--- src/rtl/div_reconstructor_seq_if.sv ---
// div_reconstructor_seq_if: operand/result handshake bundle for the dividend reconstructor
interface div_reconstructor_seq_if;
  logic        in_valid;
  logic        in_ready;
  logic [7:0]  q;
  logic [7:0]  d;
  logic [7:0]  r;
  logic [15:0] n_ref;
  logic        out_valid;
  logic        out_ready;
  logic [15:0] n_rec;
  logic [15:0] err;
  logic        mismatch;
  modport master (
    output in_valid, q, d, r, n_ref, out_ready,
    input  in_ready, out_valid, n_rec, err, mismatch
  );
  modport slave (
    input  in_valid, q, d, r, n_ref, out_ready,
    output in_ready, out_valid, n_rec, err, mismatch
  );
endinterface

--- src/rtl/div_reconstructor_seq.sv ---
// div_reconstructor_seq: rebuilds q*d+r by 8-step shift-add; DIV_RECON_ERROR_METRIC_EN adds |n_ref-n_rec| check
module div_reconstructor_seq (
  input logic clk,
  input logic rst,
  div_reconstructor_seq_if.slave b
);
  typedef enum logic [1:0] {IDLE, MUL, DONE} state_t;
  state_t      state_q, state_d;
  logic [3:0]  count_q, count_d;
  logic [15:0] acc_q, acc_d;
  logic [15:0] mcand_q, mcand_d;
  logic [7:0]  qs_q, qs_d;
`ifdef DIV_RECON_ERROR_METRIC_EN
  logic [15:0] nref_q, nref_d;
  logic [15:0] err_q, err_d;
  logic        mis_q, mis_d;
`endif
  // next state: accept in IDLE, one shift-add per MUL cycle, hold result in DONE until taken
  always_comb begin
    state_d = state_q;
    count_d = count_q;
    acc_d   = acc_q;
    mcand_d = mcand_q;
    qs_d    = qs_q;
`ifdef DIV_RECON_ERROR_METRIC_EN
    nref_d  = nref_q;
    err_d   = err_q;
    mis_d   = mis_q;
`endif
    case (state_q)
      IDLE: if (b.in_valid) begin
        state_d = MUL;
        qs_d    = b.q;
        mcand_d = {8'h00, b.d};
        acc_d   = {8'h00, b.r};
        count_d = 4'd0;
`ifdef DIV_RECON_ERROR_METRIC_EN
        nref_d  = b.n_ref;
`endif
      end
      MUL: begin
        acc_d   = acc_q + (qs_q[0] ? mcand_q << count_q : 16'h0000);
        qs_d    = qs_q >> 1;
        count_d = count_q + 4'd1;
        if (count_q == 4'd7) begin
          state_d = DONE;
`ifdef DIV_RECON_ERROR_METRIC_EN
          err_d   = nref_q > acc_d ? nref_q - acc_d : acc_d - nref_q;
          mis_d   = err_d != 16'h0000;
`endif
        end
      end
      DONE: if (b.out_ready) state_d = IDLE;
      default: state_d = IDLE;
    endcase
  end
  // state registers; reset aborts any operation in flight
  always_ff @(posedge clk or posedge rst) begin
    if (rst) begin
      state_q <= IDLE;
      count_q <= 4'd0;
      acc_q   <= 16'h0000;
      mcand_q <= 16'h0000;
      qs_q    <= 8'h00;
`ifdef DIV_RECON_ERROR_METRIC_EN
      nref_q  <= 16'h0000;
      err_q   <= 16'h0000;
      mis_q   <= 1'b0;
`endif
    end else begin
      state_q <= state_d;
      count_q <= count_d;
      acc_q   <= acc_d;
      mcand_q <= mcand_d;
      qs_q    <= qs_d;
`ifdef DIV_RECON_ERROR_METRIC_EN
      nref_q  <= nref_d;
      err_q   <= err_d;
      mis_q   <= mis_d;
`endif
    end
  end
  assign b.in_ready  = state_q == IDLE;
  assign b.out_valid = state_q == DONE;
  assign b.n_rec     = acc_q;
`ifdef DIV_RECON_ERROR_METRIC_EN
  assign b.err       = err_q;
  assign b.mismatch  = mis_q;
`else
  logic unused_nref;
  assign unused_nref = ^b.n_ref;
  assign b.err       = 16'h0000;
  assign b.mismatch  = 1'b0;
`endif
endmodule

--- src/flat_wrapper.sv ---
// flat-port wrapper written by rule: the top's interface ports become plain ports
module div_reconstructor_seq_flat 
  (clk, rst, b_in_valid, b_q, b_d, b_r, b_n_ref, b_out_ready, b_in_ready, b_out_valid, b_n_rec, b_err, b_mismatch);
  div_reconstructor_seq_if b_i ();
  input logic clk;
  input logic rst;
  input wire logic [$bits(b_i.in_valid)-1:0] b_in_valid;
  input wire logic [$bits(b_i.q)-1:0] b_q;
  input wire logic [$bits(b_i.d)-1:0] b_d;
  input wire logic [$bits(b_i.r)-1:0] b_r;
  input wire logic [$bits(b_i.n_ref)-1:0] b_n_ref;
  input wire logic [$bits(b_i.out_ready)-1:0] b_out_ready;
  output wire logic [$bits(b_i.in_ready)-1:0] b_in_ready;
  output wire logic [$bits(b_i.out_valid)-1:0] b_out_valid;
  output wire logic [$bits(b_i.n_rec)-1:0] b_n_rec;
  output wire logic [$bits(b_i.err)-1:0] b_err;
  output wire logic [$bits(b_i.mismatch)-1:0] b_mismatch;
  assign b_i.in_valid = b_in_valid;
  assign b_i.q = b_q;
  assign b_i.d = b_d;
  assign b_i.r = b_r;
  assign b_i.n_ref = b_n_ref;
  assign b_i.out_ready = b_out_ready;
  assign b_in_ready = b_i.in_ready;
  assign b_out_valid = b_i.out_valid;
  assign b_n_rec = b_i.n_rec;
  assign b_err = b_i.err;
  assign b_mismatch = b_i.mismatch;
  div_reconstructor_seq u_core (.clk(clk), .rst(rst), .b(b_i));
endmodule
--- config.mk ---
export PLATFORM = asap7
export DESIGN_NAME = div_reconstructor_seq_flat
export DESIGN_NICKNAME = d
export VERILOG_FILES = /design/src/rtl/div_reconstructor_seq_if.sv /design/src/rtl/div_reconstructor_seq.sv /design/src/flat_wrapper.sv
export SDC_FILE = /design/constraint.sdc
export NUM_CORES = 1
export LEC_CHECK = 0
export ABC_AREA = 1
export BUFFER_PORTS_ARGS = -buffer_cell BUFx4_ASAP7_75t_R
export CORE_MARGIN = 1
export CORE_UTILIZATION = 55
export CORNER = BC
export CTS_BUF_LIST = BUFx8_ASAP7_75t_R
export CTS_CLUSTER_DIAMETER = 5
export DETAILED_ROUTE_END_ITERATION = 7
export HOLD_SLACK_MARGIN = 8.0
export PLACE_DENSITY = 0.82
export SETUP_SLACK_MARGIN = 10.0
export SLEW_MARGIN = 25
export SYNTH_ARGS = -nofsm -noshare
export SYNTH_HDL_FRONTEND = slang
export SYNTH_SLANG_ARGS = --single-unit
--- constraint.sdc ---
# times in ps, capacitances in fF
create_clock -name clk -period 350 [get_ports clk]
set_input_delay 35 -clock clk [delete_from_list [all_inputs] [get_ports clk]]
set_output_delay 35 -clock clk [all_outputs]
set_load 2 [all_outputs]
# After elaboration in Yosys (flattened, before gate mapping)
# Cells that the tools add are included.
# op_classes
add_sub_neg	2
multipliers	0
div	0
magnitude_cmp	0
eq_ne	6
n_shift	1
mux	11
bitwise_logic	0
n_reduce_logical	5
# op_table
cell	n
$mux W16	2
$pmux W16 S2	1
$add A16 B16 Y16	1
$pmux W8 S2	1
$shl A8 B4 Y16	1
$mux W8	1
$pmux W4 S2	1
$mux W2	3
$pmux W2 S3	1
$add A4 B1 Y4 const B	1
$eq A4 B3 Y1 const B	1
$mux W4	1
$ne A2 B2 Y1 const B	2
$reduce_and A2 Y1	2
$reduce_and A3 Y1	1
$eq A2 B1 Y1 const B	1
$eq A2 B2 Y1 const B	1
$logic_not A2 Y1	1
$ne A2 B1 Y1 const B	1
$reduce_bool A2 Y1	1
# totals
reg_bits	38
latchBits	0
mem_bits_rw	0
romBits	0
out_inout_bits	35
wordCells	30
memories	0

# Longest topological paths before layout
# Gate-level depths: netlist of the first run.
# logic_depth
word_depth	4
depth_mapped	16
ltp_nobuf	15

# Least setup slack after synthesis of the first run
# OpenSTA, ideal clock, no wires.
# synth_path
kind	register to register
startpoint	register u_core.count_q[3]
endpoint	register u_core.acc_q[13], in the netlist u_core.b.n_rec[13]
setup_time_ps	15.2
arrival_time_ps	260.1
required_time_ps	334.8
setup_slack_ps	74.7
path_stages_with_launch	14
synth_period_minus_slack_ps	275.3
cell_sequence	DFFASRHQNx1 INVx4 NOR2x2 NAND2x2 NOR2x1 NAND2x1 OAI21x1 AOI21x1 NOR2x1 OAI21x1 NOR3x1 OAI21x1 NAND2x1 OAI21x1
# synth_between
elab_chain_len	4
# synth_lines
element	line_no	source
start: declaration	div_reconstructor_seq.sv:9	logic [3:0] count_q, count_d;
start signal: assignment	div_reconstructor_seq.sv:72	count_q <= count_d;
$shl A8 B4 Y16	div_reconstructor_seq.sv:42	acc_d = acc_q + (qs_q[0] ? mcand_q << count_q : 16'h0000);
$mux W16	div_reconstructor_seq.sv:42	
$add A16 B16 Y16	div_reconstructor_seq.sv:42	
$pmux W16 S2	div_reconstructor_seq.sv:30	case (state_q)
end signal: assignment	div_reconstructor_seq.sv:62	acc_q <= 16'h0000;
end signal: assignment	div_reconstructor_seq.sv:73	acc_q <= acc_d;
end: declaration	div_reconstructor_seq.sv:10	logic [15:0] acc_q, acc_d;
# No other way between the ends.
# A chain may end at the register's enable or synchronous reset.

# Worst setup path after layout of the first run
# layout_path
startpoint	register u_core.count_q[1]
endpoint	register u_core.acc_q[13], in the netlist u_core.b.n_rec[13]
# Same word-level chain as after synthesis.

==> results of run 1 <==
cells by family after synthesis:
logic type | Yosys count | synth area share (%)
buf+inv | 113 | 12.0
xor+xnor | 16 | 4.52
simple gates | 145 | 26.0
compound gates | 166 | 32.0
flops | 38 | 25.2
other cells | 2 | 0.153
flip-flops by register name (all words and copies together) (netlist names):
signal and count:
u_core.b.n_rec 16, u_core.mcand_q 8, u_core.qs_q 8, u_core.count_q 4, u_core.state_q 2
worst register-to-register path, stage by stage (launching register included):
cell and delay, ps:
DFFASRHQNx1_ASAP7_75t_R 74, INVx4_ASAP7_75t_R 20, BUFx3_ASAP7_75t_R 26, OAI21x1_ASAP7_75t_R 15, AND2x4_ASAP7_75t_R 18, OAI21x1_ASAP7_75t_R 18
NOR2x1_ASAP7_75t_R 13, XOR2x2_ASAP7_75t_R 33, NOR2x2_ASAP7_75t_R 13, NAND2x1_ASAP7_75t_R 15, NOR3x1_ASAP7_75t_R 19, OAI21x1_ASAP7_75t_R 14
NAND2x1_ASAP7_75t_R 9, OAI21x1_ASAP7_75t_R 10
placed cells by master, fill, tap and decap left out, drive strengths merged:
cell type	Yosys	final
NOR2	61	61
BUF	32	56
NAND2	54	54
OA211	1	1
NAND3	5	5
AOI21	35	35
AND2	11	11
DFFASRHQN	38	38
NOR3	6	6
OAI21	59	59
INV	81	83
AO32	3	3
XNOR2	2	2
TIEHI	1	38
OAI22	4	4
AO21	36	36
OA21	21	21
OR3	3	3
TIELO	1	17
OR2	1	1
AND3	4	4
AO22	6	6
XOR2	14	14
AOI211	1	1
where the power goes:
group	leakage (uW)	internal [uW]	switching, uW
sequential	0.00433	274	88.2
clock	0.000892	68.3	64.0
combinational	0.0299	586	817
through the flow:
step | instance area (um2) | setup WS, ps | utilization [%]
after CTS | 64.8 | 40.2 | 63.9
final | 64.8 | 38.2 | 63.9
after global placement | 63.8 | 46.4 | 62.9
after detailed placement | 63.8 | 42.4 | 62.9
after floorplan | 59.4 | 74.7 | -
after global routing | 64.8 | 27.9 | 63.9
cell type report:
type                            count  area (um2)
Fill cell                         535        36.6
Multi-Input combinational cell    327        35.7
Sequential cell                    38        14.4
Timing Repair Buffer               51        5.18
Inverter                           81        3.89
Tie cell                           55        2.41
Tap cell                           74        2.16
Clock buffer                        5       0.875
Clock inverter                      2       0.175
worst paths after layout:
path	cells past startpoint	slack, ps	start	endpoint
worst max-delay path	13	38	u_core.count_q[1]	u_core.b.n_rec[13]
worst min-delay path	2	16	b_d[4]	u_core.mcand_q[4]
worst max register to register	13	38	u_core.count_q[1]	u_core.b.n_rec[13]
worst min register to register	1	40	u_core.b.n_rec[9]	u_core.b.n_rec[9]
max in group asynchronous	2	293	rst	u_core.b.n_rec[8]
min in group asynchronous	2	30	rst	u_core.state_q[1]
layer usage:
metal	part of all wire (%)	vias to the layer above	track usage (%)	wire length, um
M7	0	-	0	0
M6	0	0	0	0
M5	3.4	0	2.65	37
M4	8.3	38	2.27	89
M3	52	238	19.1	557
M2	36	2256	20.4	393
M1	-	1627	-	-
==> impl_results.md, run 1 <==
* Post-route clock skew at 2.05 ps
* Total routed wirelength at 1080 um
* Post-CTS sizing at 0
* Worst endpoint required time at 373 ps
* Static leakage at 0.0352 uW
* Max Slew Vio Count at 0
* Largest driver fanout on the critical path at 9
* Post-synth top cells: INVx1_ASAP7_75t_R (71), OAI21x1_ASAP7_75t_R (59), NOR2x1_ASAP7_75t_R (48)
* Worst path most repeated cell: OAI21x1_ASAP7_75t_R
* Yosys warning count at 1
* Violation count after the first detailed-routing iteration at 90
* Peak supply drop at 7500 uV
* Fmax achieved at ~3.2 GHz
* Count of cell types in the netlist at 39
* Cell accounting for the most synthesized area: DFFASRHQNx1_ASAP7_75t_R
* Worst-skew pair later-pin latency at approximately 37 ps
* Leading cell type by number of instances after synthesis: INVx1_ASAP7_75t_R
* Site Rows at 37
* Core region area at between 100 and 150 um2
* Cell Chain, Critical Path: INVx4 -> BUFx3 -> OAI21x1 -> AND2x4 -> OAI21x1 -> NOR2x1 -> XOR2x2 -> NOR2x2 -> NAND2x1 -> NOR3x1 -> OAI21x1 -> NAND2x1 -> OAI21x1
* Aggregate negative setup slack at 0 ps
* Number of endpoints with negative hold slack in the final report at 0
* Remaining Overflow, GRT at 0
* Root cell of the clock tree: BUFx8_ASAP7_75t_R
* #FFs+latches synth at 38
* Maximum buffer depth of the clock tree at 2
* Final Wtd Congestion at approximately 0.6
* Number of global-route vias before repair at 4010
* DP Cell Count at between 600 and 700
* Number of maximum-capacitance violations at 0
* Gate Count Post-Synth at 480
* Global-route wire length before repair at ~1800 um
* Status: finished clean
* Worst Tran Pin Value at between 100 and 150 ps
* Routed len/inst at between 1.5 and 2 um
* CP top delay family: simple AND/OR/NAND/NOR gates
* Share of async-settable or async-resettable flops after synthesis at 100%
* Worst hold-check slack at 15.6 ps
* GRT Overall Usage at a little under a tenth
* Crit Path Category: reg2reg
* Leading cell types by total area after synthesis: DFFASRHQNx1_ASAP7_75t_R (25%), OAI21x1_ASAP7_75t_R (12%), NOR2x1_ASAP7_75t_R (7.4%), AOI21x1_ASAP7_75t_R (7.2%), NAND2x1_ASAP7_75t_R (6.9%)
* Post-synthesis sequential area ratio at roughly 25%
* Type of the worst min-delay path: in2reg
* Area enclosed by the die boundary at around 150 um2
* Number of sinks driven by the clock tree at 38
* Portion of synthesized cell area occupied by the leading cell type at between 20% and 30%
* Detailed-route via count at between 4000 and 5000
* Number of buffers added to fix hold violations after cts at 0
* Overall power consumption at ~1900 uW
* Number of I/O port buffers at 45
* Share of layout cells above drive strength 1 at between 20% and 30%
* Summed instance area of the synthesized netlist at between 50 and 60 um2
* Width of the chip at 12.2 um
* Final nets at approximately 600
* Portion of the clock cycle consumed by the worst path in the final layout at between 80 and 90%
* Starting utilization of the core area at 56.3%
* Setup fix buffers added after clock tree synthesis at 0
* PD cells at 29300 nW/um2
* Worst Setup End Kind: flip-flop
* Detailed Place HPWL at roughly 870 um
* Total inserted antenna cells at 0
* Die height at 12.2 um
* Synthesized area per cell at roughly 0.12 um2
* Number of iterations in the first detailed-routing pass at 2
* Number of setup violations in the final report at 0
* Highest-delay cell along the critical path: DFFASRHQNx1_ASAP7_75t_R
* Worst slew margin at 58.7%
* Pin count of the biggest net entering global routing at 39
* Vias per std cell at 6.57
* Register clock-pin slew on the reported worst setup and hold paths at 13 ps
* CP bufs+invs at 2
* Layout overhead on the synthesized area at 13.5%
* DRC violation count after routing at 0
* Level count of the clock H-tree at 2
* Boundary Pins at 79
* Data arrival, critical path at between 300 and 400 ps
* Clock tree from TritonCTS: done
* Critical Path Max Stage Delay at between 70 and 80 ps
* Number of buffers added by the clock tree synthesis step at 5
* Final antenna-violating net count at 0
* Startpoint types: flip-flop
* Unrepaired setup endpoints after global routing: false
* Predominant post-synthesis flop cell: DFFASRHQNx1_ASAP7_75t_R
* Non-filler cells in the finished layout at roughly 630
* Clock period minus worst slack at ~310 ps
No activity file was read; power rests on OpenSTA's default activity.
==> run 2, diff against run 1 <==
--- a/config.mk
+++ b/config.mk
@@ -10,12 +10,12 @@
 export CORE_MARGIN = 1
 export CORE_UTILIZATION = 55
 export CORNER = BC
-export CTS_BUF_LIST = BUFx8_ASAP7_75t_R
+export CTS_BUF_LIST = BUFx4_ASAP7_75t_R BUFx8_ASAP7_75t_R BUFx16f_ASAP7_75t_R
 export CTS_CLUSTER_DIAMETER = 5
 export DETAILED_ROUTE_END_ITERATION = 7
 export HOLD_SLACK_MARGIN = 8.0
 export PLACE_DENSITY = 0.82
-export SETUP_SLACK_MARGIN = 10.0
+export SKIP_LAST_GASP = 1
 export SLEW_MARGIN = 25
 export SYNTH_ARGS = -nofsm -noshare
 export SYNTH_HDL_FRONTEND = slang
==> impl_results.md, run 2 (synthesized netlist as in run 1, its figures left out) <==
* Status: finished clean
* Number of buffers added by the clock tree synthesis step at 5 (unchanged)
* Final nets at 609 (+1.0%)
* Clock period minus worst slack at 313 ps (+1.20 ps)
* Vias per std cell at 6.58 (+0.11%)
* Clock tree from TritonCTS: done
* Commonest non-fill, non-tap cells in the layout: INVx1_ASAP7_75t_R (70), OAI21x1_ASAP7_75t_R (59), BUFx4_ASAP7_75t_R (50)
* Global-route wire length before repair at 1820 um (+0.33%)
* Starting utilization of the core area at 56.3% (unchanged)
* Number of I/O port buffers at 45 (unchanged)
* Worst Setup End Kind: flip-flop
* Core region area at 101 um2 (unchanged)
* Number of iterations in the first detailed-routing pass at 2 (unchanged)
* Worst hold-check slack at 9.33 ps (-6.25 ps)
* Violation count after the first detailed-routing iteration at 78 (-13%)
* Share of layout cells above drive strength 1 at 26.2% (+0.79 points)
* Number of maximum-capacitance violations at 0 (unchanged)
* Area enclosed by the die boundary at 149 um2 (unchanged)
* Highest-delay cell along the critical path: DFFASRHQNx1_ASAP7_75t_R
* DP Cell Count at 626 (unchanged)
* Cell Chain, Critical Path: INVx4 -> BUFx3 -> OAI21x1 -> AND2x4 -> OAI21x1 -> NOR2x1 -> XOR2x2 -> NOR2x2 -> NAND2x1 -> NOR3x1 -> OAI21x1 -> NAND2x1 -> OAI21x1
* Critical Path Max Stage Delay at 76 ps (+2 ps)
* Remaining Overflow, GRT at 0 (unchanged)
* Post-CTS sizing at 0 (unchanged)
* CP top delay family: simple AND/OR/NAND/NOR gates
* Most common library cell in the layout ignoring fill and taps: INVx1_ASAP7_75t_R
* Portion of the clock cycle consumed by the worst path in the final layout at 89.4% (+0.34 points)
* Unrepaired setup endpoints after global routing: false
* Width of the chip at 12.2 um (unchanged)
* Type of the worst min-delay path: in2reg
* Number of sinks driven by the clock tree at 38 (unchanged)
* Crit Path Category: reg2reg
* Routed len/inst at 1.69 um (-0.94%)
* GRT Overall Usage at 9.16% (+0.018 points)
* Total inserted antenna cells at 0 (unchanged)
* Worst slew margin at 58.9% (+0.16 points)
* Number of setup violations in the final report at 0 (unchanged)
* Register-to-register setup slack at 37 ps (about the same)
* Worst Tran Pin Value at 132 ps (-0.498 ps)
* Register clock-pin slew on the reported worst setup and hold paths at 19 ps (+6 ps)
* Number of flip-flops in the largest register at 16 (unchanged)
* Placed instance area at 63.8 um2 (unchanged)
* Total routed wirelength at 1080 um (unchanged)
* DRC violation count after routing at 0 (unchanged)
* Worst endpoint required time at 379 ps (+6 ps)
* Static leakage at 0.0350 uW (-0.34%)
* Final antenna-violating net count at 0 (unchanged)
* Number of endpoints with negative hold slack in the final report at 0 (unchanged)
* Detailed Place HPWL at 874 um (unchanged)
* Layout overhead on the synthesized area at 13.7%
* Fmax achieved at 3.20 GHz (-0.38%)
* Aggregate negative setup slack at 0 ps (unchanged)
* Startpoint types: flip-flop
* CP bufs+invs at 2 (unchanged)
* Largest driver fanout on the critical path at 9 (unchanged)
* Final Wtd Congestion at 0.603 (unchanged)
* Pin count of the biggest net entering global routing at 39 (unchanged)
* Root cell of the clock tree: BUFx4_ASAP7_75t_R
* Peak supply drop at 7200 uV (-4.0%)
* Worst-skew pair later-pin latency at 43 ps (+6 ps)
* Worst path most repeated cell: OAI21x1_ASAP7_75t_R
* Detailed-route via count at 4203 (+1.1%)
* Boundary Pins at 79 (unchanged)
* Max Slew Vio Count at 0 (unchanged)
* PD cells at 28700 nW/um2 (-1.9%)
* Total non-filler cell area in the finished layout at 64.9 um2 (+0.11%)
* Level count of the clock H-tree at 2 (unchanged)
* Die height at 12.2 um (unchanged)
* Number of global-route vias before repair at 4026 (+0.40%)
* Data arrival, critical path at 342 ps (+8 ps)
* Maximum buffer depth of the clock tree at 2 (unchanged)
* Post-route clock skew at 3.24 ps (+1.19 ps)
* Site Rows at 37 (unchanged)
* Non-filler cells in the finished layout at 639 (+0.95%)
run 2: cell types whose count changed in the layout (fill, tap and decap cells not counted), sizes merged:
cell,change
BUF,+6
run 2: stage by stage:
step / total power, uW / util [%] / worst slack [ps]
detailed placement: 1760 / 62.9 / 42.4
floorplan: 1630 / - / 74.7
CTS: 1860 / 63.6 / 39.4
global placement: 1750 / 62.9 / 46.4
finish: 1860 / 64.0 / 37.1
global route: 1940 / 64.0 / 26.9
run 2: cell type report:
class                      count  area, um2
clock buffer                   5      0.510
clock inverter                 2      0.175
fill                         531       36.5
inverter                      81       3.89
multi-input combinational    327       35.7
sequential                    38       14.4
tap                           74       2.16
tie                           55       2.41
timing repair buffer          57       5.61
run 2: routing by layer:
layer  GRT usage, %  vias to the layer above  wire, um
M6                0                        0         0
M2             20.5                     2283       389
M4             2.27                       43        90
M5             2.65                        0        38
M3             19.1                      238       560
M1                -                     1639         -
M7                0                        -         0
run 2: worst reg2reg max path: cells and delay by family, from the launching register on:
| family | cells | stage delay [ps] |
|---|---|---|
| AOI/OAI and AO/OA | 4 | 58 |
| and+or+nand+nor | 6 | 88 |
| xor gates and xnor gates | 1 | 33 |
| buffers and inverters | 2 | 46 |
| DFF | 1 | 76 |
run 2: worst paths after layout:
| path | start | endpoint | cells past startpoint |
|---|---|---|---|
| worst min register to register | u_core.b.n_rec[9] | u_core.b.n_rec[9] | 1 |
| worst min-delay path | b_d[1] | u_core.mcand_q[1] | 2 |
| max in group asynchronous | rst | u_core.b.n_rec[7] | 2 |
| worst max-delay path | u_core.count_q[1] | u_core.b.n_rec[13] | 13 |
| worst max register to register | u_core.count_q[1] | u_core.b.n_rec[13] | 13 |
| min in group asynchronous | rst | u_core.state_q[1] | 2 |
run 2: repair_timing:
item                      in CTS  in global routing
hold endpoints to repair       1                  5
setup buffers                  0                  0
hold buffers                   1                  5
run 2: report_power, final:
group          internal, uW  leakage, uW  switching (uW)
clock                  38.0     0.000511            61.2
combinational           587       0.0302             817
sequential              273      0.00433            88.2
total                   898       0.0350             966
==> run 3, diff against run 2 <==
--- a/config.mk
+++ b/config.mk
@@ -5,7 +5,6 @@
 export SDC_FILE = /design/constraint.sdc
 export NUM_CORES = 1
 export LEC_CHECK = 0
-export ABC_AREA = 1
 export BUFFER_PORTS_ARGS = -buffer_cell BUFx4_ASAP7_75t_R
 export CORE_MARGIN = 1
 export CORE_UTILIZATION = 55
==> constraint.sdc (replaced) <==
# times in ps, capacitances in fF
create_clock -name clk -period 350 [get_ports clk]
set_input_delay 70 -clock clk [delete_from_list [all_inputs] [get_ports clk]]
set_output_delay 70 -clock clk [all_outputs]
set_load 2 [all_outputs]
==> impl_results.md, run 3 <==
* Portion of synthesized cell area occupied by the leading cell type at 26.8% (+1.6 points)
* Crit Path Category: reg2reg
* Source of the worst hold timing path: u_core.qs_q[2]
* Post-route clock skew at 3.11 ps (-0.140 ps)
* Leading cell type by number of instances after synthesis: OA21x2_ASAP7_75t_R
* Final antenna-violating net count at 0 (unchanged)
* Static leakage at 0.0352 uW (+0.31%)
* Routed len/inst at 1.92 um (+14%)
* Most common library cell in the layout ignoring fill and taps: BUFx4_ASAP7_75t_R
* Worst path most repeated cell: XNOR2x2_ASAP7_75t_R
* Area enclosed by the die boundary at 141 um2 (-4.9%)
* Vias per std cell at 7.22 (+9.8%)
* Cell Chain, Critical Path: BUFx6f -> NAND2x1 -> OA211x2 -> OA21x2 -> OR3x1 -> XNOR2x2 -> AND4x1 -> AND2x2 -> AO21x2 -> AO21x1 -> XNOR2x2 -> OAI22x1
* Critical Path Max Stage Delay at 44 ps (-32 ps)
* Sequential standard cell area at 14.4 um2 (unchanged)
* Cell accounting for the most synthesized area: DFFASRHQNx1_ASAP7_75t_R
* DR WL M3 at 572 um (+2.1%)
* Site Rows at 36 (-2.7%)
* Pin count of the biggest net entering global routing at 39 (unchanged)
* #FFs+latches synth at 38 (unchanged)
* Startpoint types: flip-flop
* Final Wtd Congestion at 0.579 (-4.0%)
* Highest-delay cell along the critical path: DFFASRHQNx1_ASAP7_75t_R
* Crit Reg-Reg Startpoint: u_core.count_q[1]
* Worst Tran Pin Value at 148 ps (+16.6 ps)
* Remaining Overflow, GRT at 0 (unchanged)
* Number of setup violations in the final report at 0 (unchanged)
* Yosys warning count at 1 (unchanged)
* GRT Overall Usage at 9.57% (+0.41 points)
* Count of cell types in the netlist at 44 (+13%)
* Commonest non-fill, non-tap cells in the layout: BUFx4_ASAP7_75t_R (50), OA21x2_ASAP7_75t_R (42), DFFASRHQNx1_ASAP7_75t_R (38), TIEHIx1_ASAP7_75t_R (38), AO21x1_ASAP7_75t_R (36)
* Post-CTS sizing at 0 (unchanged)
* Total inserted antenna cells at 0 (unchanged)
* Register-to-register setup slack at 21 ps (-16 ps)
* Share of async-settable or async-resettable flops after synthesis at 100% (unchanged)
* Worst endpoint required time at 379 ps (about the same)
* Worst-skew pair later-pin latency at 43 ps (about the same)
* Data arrival, critical path at 358 ps (+16 ps)
* Boundary Pins at 79 (unchanged)
* Clock tree from TritonCTS: done
* Starting utilization of the core area at 56.3% (about the same)
* Clock period minus worst slack at 329 ps (+16.4 ps)
* Number of maximum-capacitance violations at 0 (unchanged)
* Post-synthesis sequential area ratio at 26.8% (+1.6 points)
* Number of endpoints with negative hold slack in the final report at 0 (unchanged)
* Type of the worst min-delay path: reg2reg
* Number of global-route vias before repair at 3823 (-5.0%)
* Total length of routed M4 wires at 118 um (+31%)
* R2r endpoint: u_core.b.n_rec[13]
* Number of iterations in the first detailed-routing pass at 4 (+2)
* Number of sinks driven by the clock tree at 38 (unchanged)
* Detailed Place HPWL at 853 um (-2.4%)
* Unrepaired setup endpoints after global routing: false
* Setup fix buffers added after clock tree synthesis at 0 (unchanged)
* Depth of the worst register-to-register path at 12 (-1)
* Number of buffers added by the clock tree synthesis step at 5 (unchanged)
* Placed instance area at 59.7 um2 (-6.3%)
* Layout overhead on the synthesized area at 12.6%
* DRC violation count after routing at 0 (unchanged)
* Leading cell types by total area after synthesis: DFFASRHQNx1_ASAP7_75t_R (27%), OA21x2_ASAP7_75t_R (8.0%), OA211x2_ASAP7_75t_R (6.3%), AO21x1_ASAP7_75t_R (5.9%), XNOR2x2_ASAP7_75t_R (5.4%)
* Final nets at 543 (-11%)
* Status: finished clean
* Total non-filler cell area in the finished layout at 60.5 um2 (-6.8%)
* Level count of the clock H-tree at 2 (unchanged)
* Hold Path Sink: u_core.qs_q[2]
* Aggregate negative setup slack at 0 ps (unchanged)
* Global-route wire length before repair at 1750 um (-3.4%)
* Register clock-pin slew on the reported worst setup and hold paths at 20 ps (about the same)
* Violation count after the first detailed-routing iteration at 136 (+74%)
* PD cells at 34900 nW/um2 (+21%)
* Summed instance area of the synthesized netlist at 53.7 um2 (-5.9%)
* Count of fill cells added during filler insertion at 541 (+1.9%)
* Die height at 11.9 um (-2.5%)
* Max Slew Vio Count at 0 (unchanged)
* Fmax achieved at 3.04 GHz (-5.0%)
* Core region area at 95.5 um2 (-5.8%)
* Worst Setup End Kind: flip-flop
* Area of the multi-input gates at 33.7 um2 (-5.8%)
* Worst hold path depth at 1 (-1)
* Width of the chip at 11.9 um (-2.5%)
* Largest driver fanout on the critical path at 29 (+20)
* Peak supply drop at 9810 uV (+36%)
* Portion of the clock cycle consumed by the worst path in the final layout at 94.1% (+4.7 points)
* Highest routed metal layer: M5
* Predominant post-synthesis flop cell: DFFASRHQNx1_ASAP7_75t_R
* Detailed-route via count at 4131 (-1.7%)
* Number of I/O port buffers at 45 (unchanged)
* Post-synth top cells: OA21x2_ASAP7_75t_R (42), DFFASRHQNx1_ASAP7_75t_R (38), AO21x1_ASAP7_75t_R (36)
* Gate Count Post-Synth at 430 (-10%)
* Total routed wirelength at 1100 um (+2.0%)
* Number of flip-flops in the largest register at 16 (unchanged)
* Share of layout cells above drive strength 1 at 42.2% (+16 points)
* Synthesized area per cell at 0.125 um2 (+5.1%)
* Worst slew margin at 53.7% (-5.2 points)
* Post-route M2 wirelength at 379 um (-2.6%)
* Number of buffers added to fix hold violations after cts at 0 (-1)
* Maximum buffer depth of the clock tree at 2 (unchanged)
* Root cell of the clock tree: BUFx4_ASAP7_75t_R
## run 3: changes by cell type after synthesis, sizes merged, moves of 9 or more
cell | before | now
BUF | 32 | 43
OAI21 | 59 | 11
MAJ | 0 | 12
AND3 | 4 | 23
INV | 81 | 39
OR3 | 3 | 15
NOR2 | 61 | 11
XNOR2 | 2 | 18
AOI21 | 35 | 9
OA211 | 1 | 29
OA21 | 21 | 42
OR2 | 1 | 10
NAND2 | 54 | 29
## run 3: kinds of logic after synthesis
| group | count (synthesis) | share of synthesized area (%) |
|---|---|---|
| compound gates | 154 | 32.6 |
| simple gates | 117 | 19.6 |
| buf+inv | 82 | 10.4 |
| xor+xnor | 25 | 7.49 |
| fa+ha+maj | 12 | 2.93 |
| other cells | 2 | 0.163 |
| flops | 38 | 26.8 |
## run 3: cell type report
cell class | count | share of cell area, %
Multi-Input combinational cell | 308 | 55.7
Sequential cell | 38 | 23.8
Timing Repair Buffer | 52 | 8.80
Tie cell | 55 | 3.98
Tap cell | 72 | 3.47
Inverter | 39 | 3.01
Clock buffer | 5 | 0.844
Clock inverter | 3 | 0.410
## run 3: per-stage QoR
stage                     power, uW  cells  utilization (%)  hold slack, ps  worst slack, ps
after detailed placement       2000    564             62.5            38.7             27.2
after CTS                      2100    572             63.3            38.8             24.2
after floorplan                1860    483                -            37.2             38.7
after global routing           2180    572             63.3            39.6             14.8
after global placement         1980    564             62.5            38.2             29.8
final                          2110    572             63.3            38.6             20.7
## run 3: worst max path at each step
| stage | to | cells after the start | slack, ps | startpoint |
|---|---|---|---|---|
| after floorplan | u_core.b.n_rec[14] | 12 | 39 | u_core.count_q[1] |
| after global placement | u_core.b.n_rec[13] | 12 | 30 | u_core.count_q[1] |
| after detailed placement | u_core.b.n_rec[14] | 12 | 27 | u_core.count_q[0] |
| after CTS | u_core.b.n_rec[14] | 12 | 24 | u_core.count_q[0] |
| after global routing | u_core.b.n_rec[13] | 12 | 15 | u_core.count_q[1] |
| final | u_core.b.n_rec[13] | 12 | 21 | u_core.count_q[1] |
## run 3: where the power goes
group	leakage, uW	internal (uW)	switching (uW)	total (uW)
Combinational	0.0301	871	754	1620
Clock	0.000560	39.8	63.0	103
Sequential	0.00445	288	93.5	381
## run 3: metal layers
metal	global-route usage, %	up-vias
M6	0	0
M7	0	-
M1	-	1570
M5	2.01	0
M3	20.5	261
M4	2.75	33
M2	21.2	2267
## run 3: worst max-delay path: cells and delay by family (launching register included)
family | cells | cell delay (ps)
buffers and inverters | 1 | 22
and+or+nand+nor | 4 | 82
xor gates and xnor gates | 2 | 54
AOI/OAI and AO/OA | 5 | 104
DFF | 1 | 44
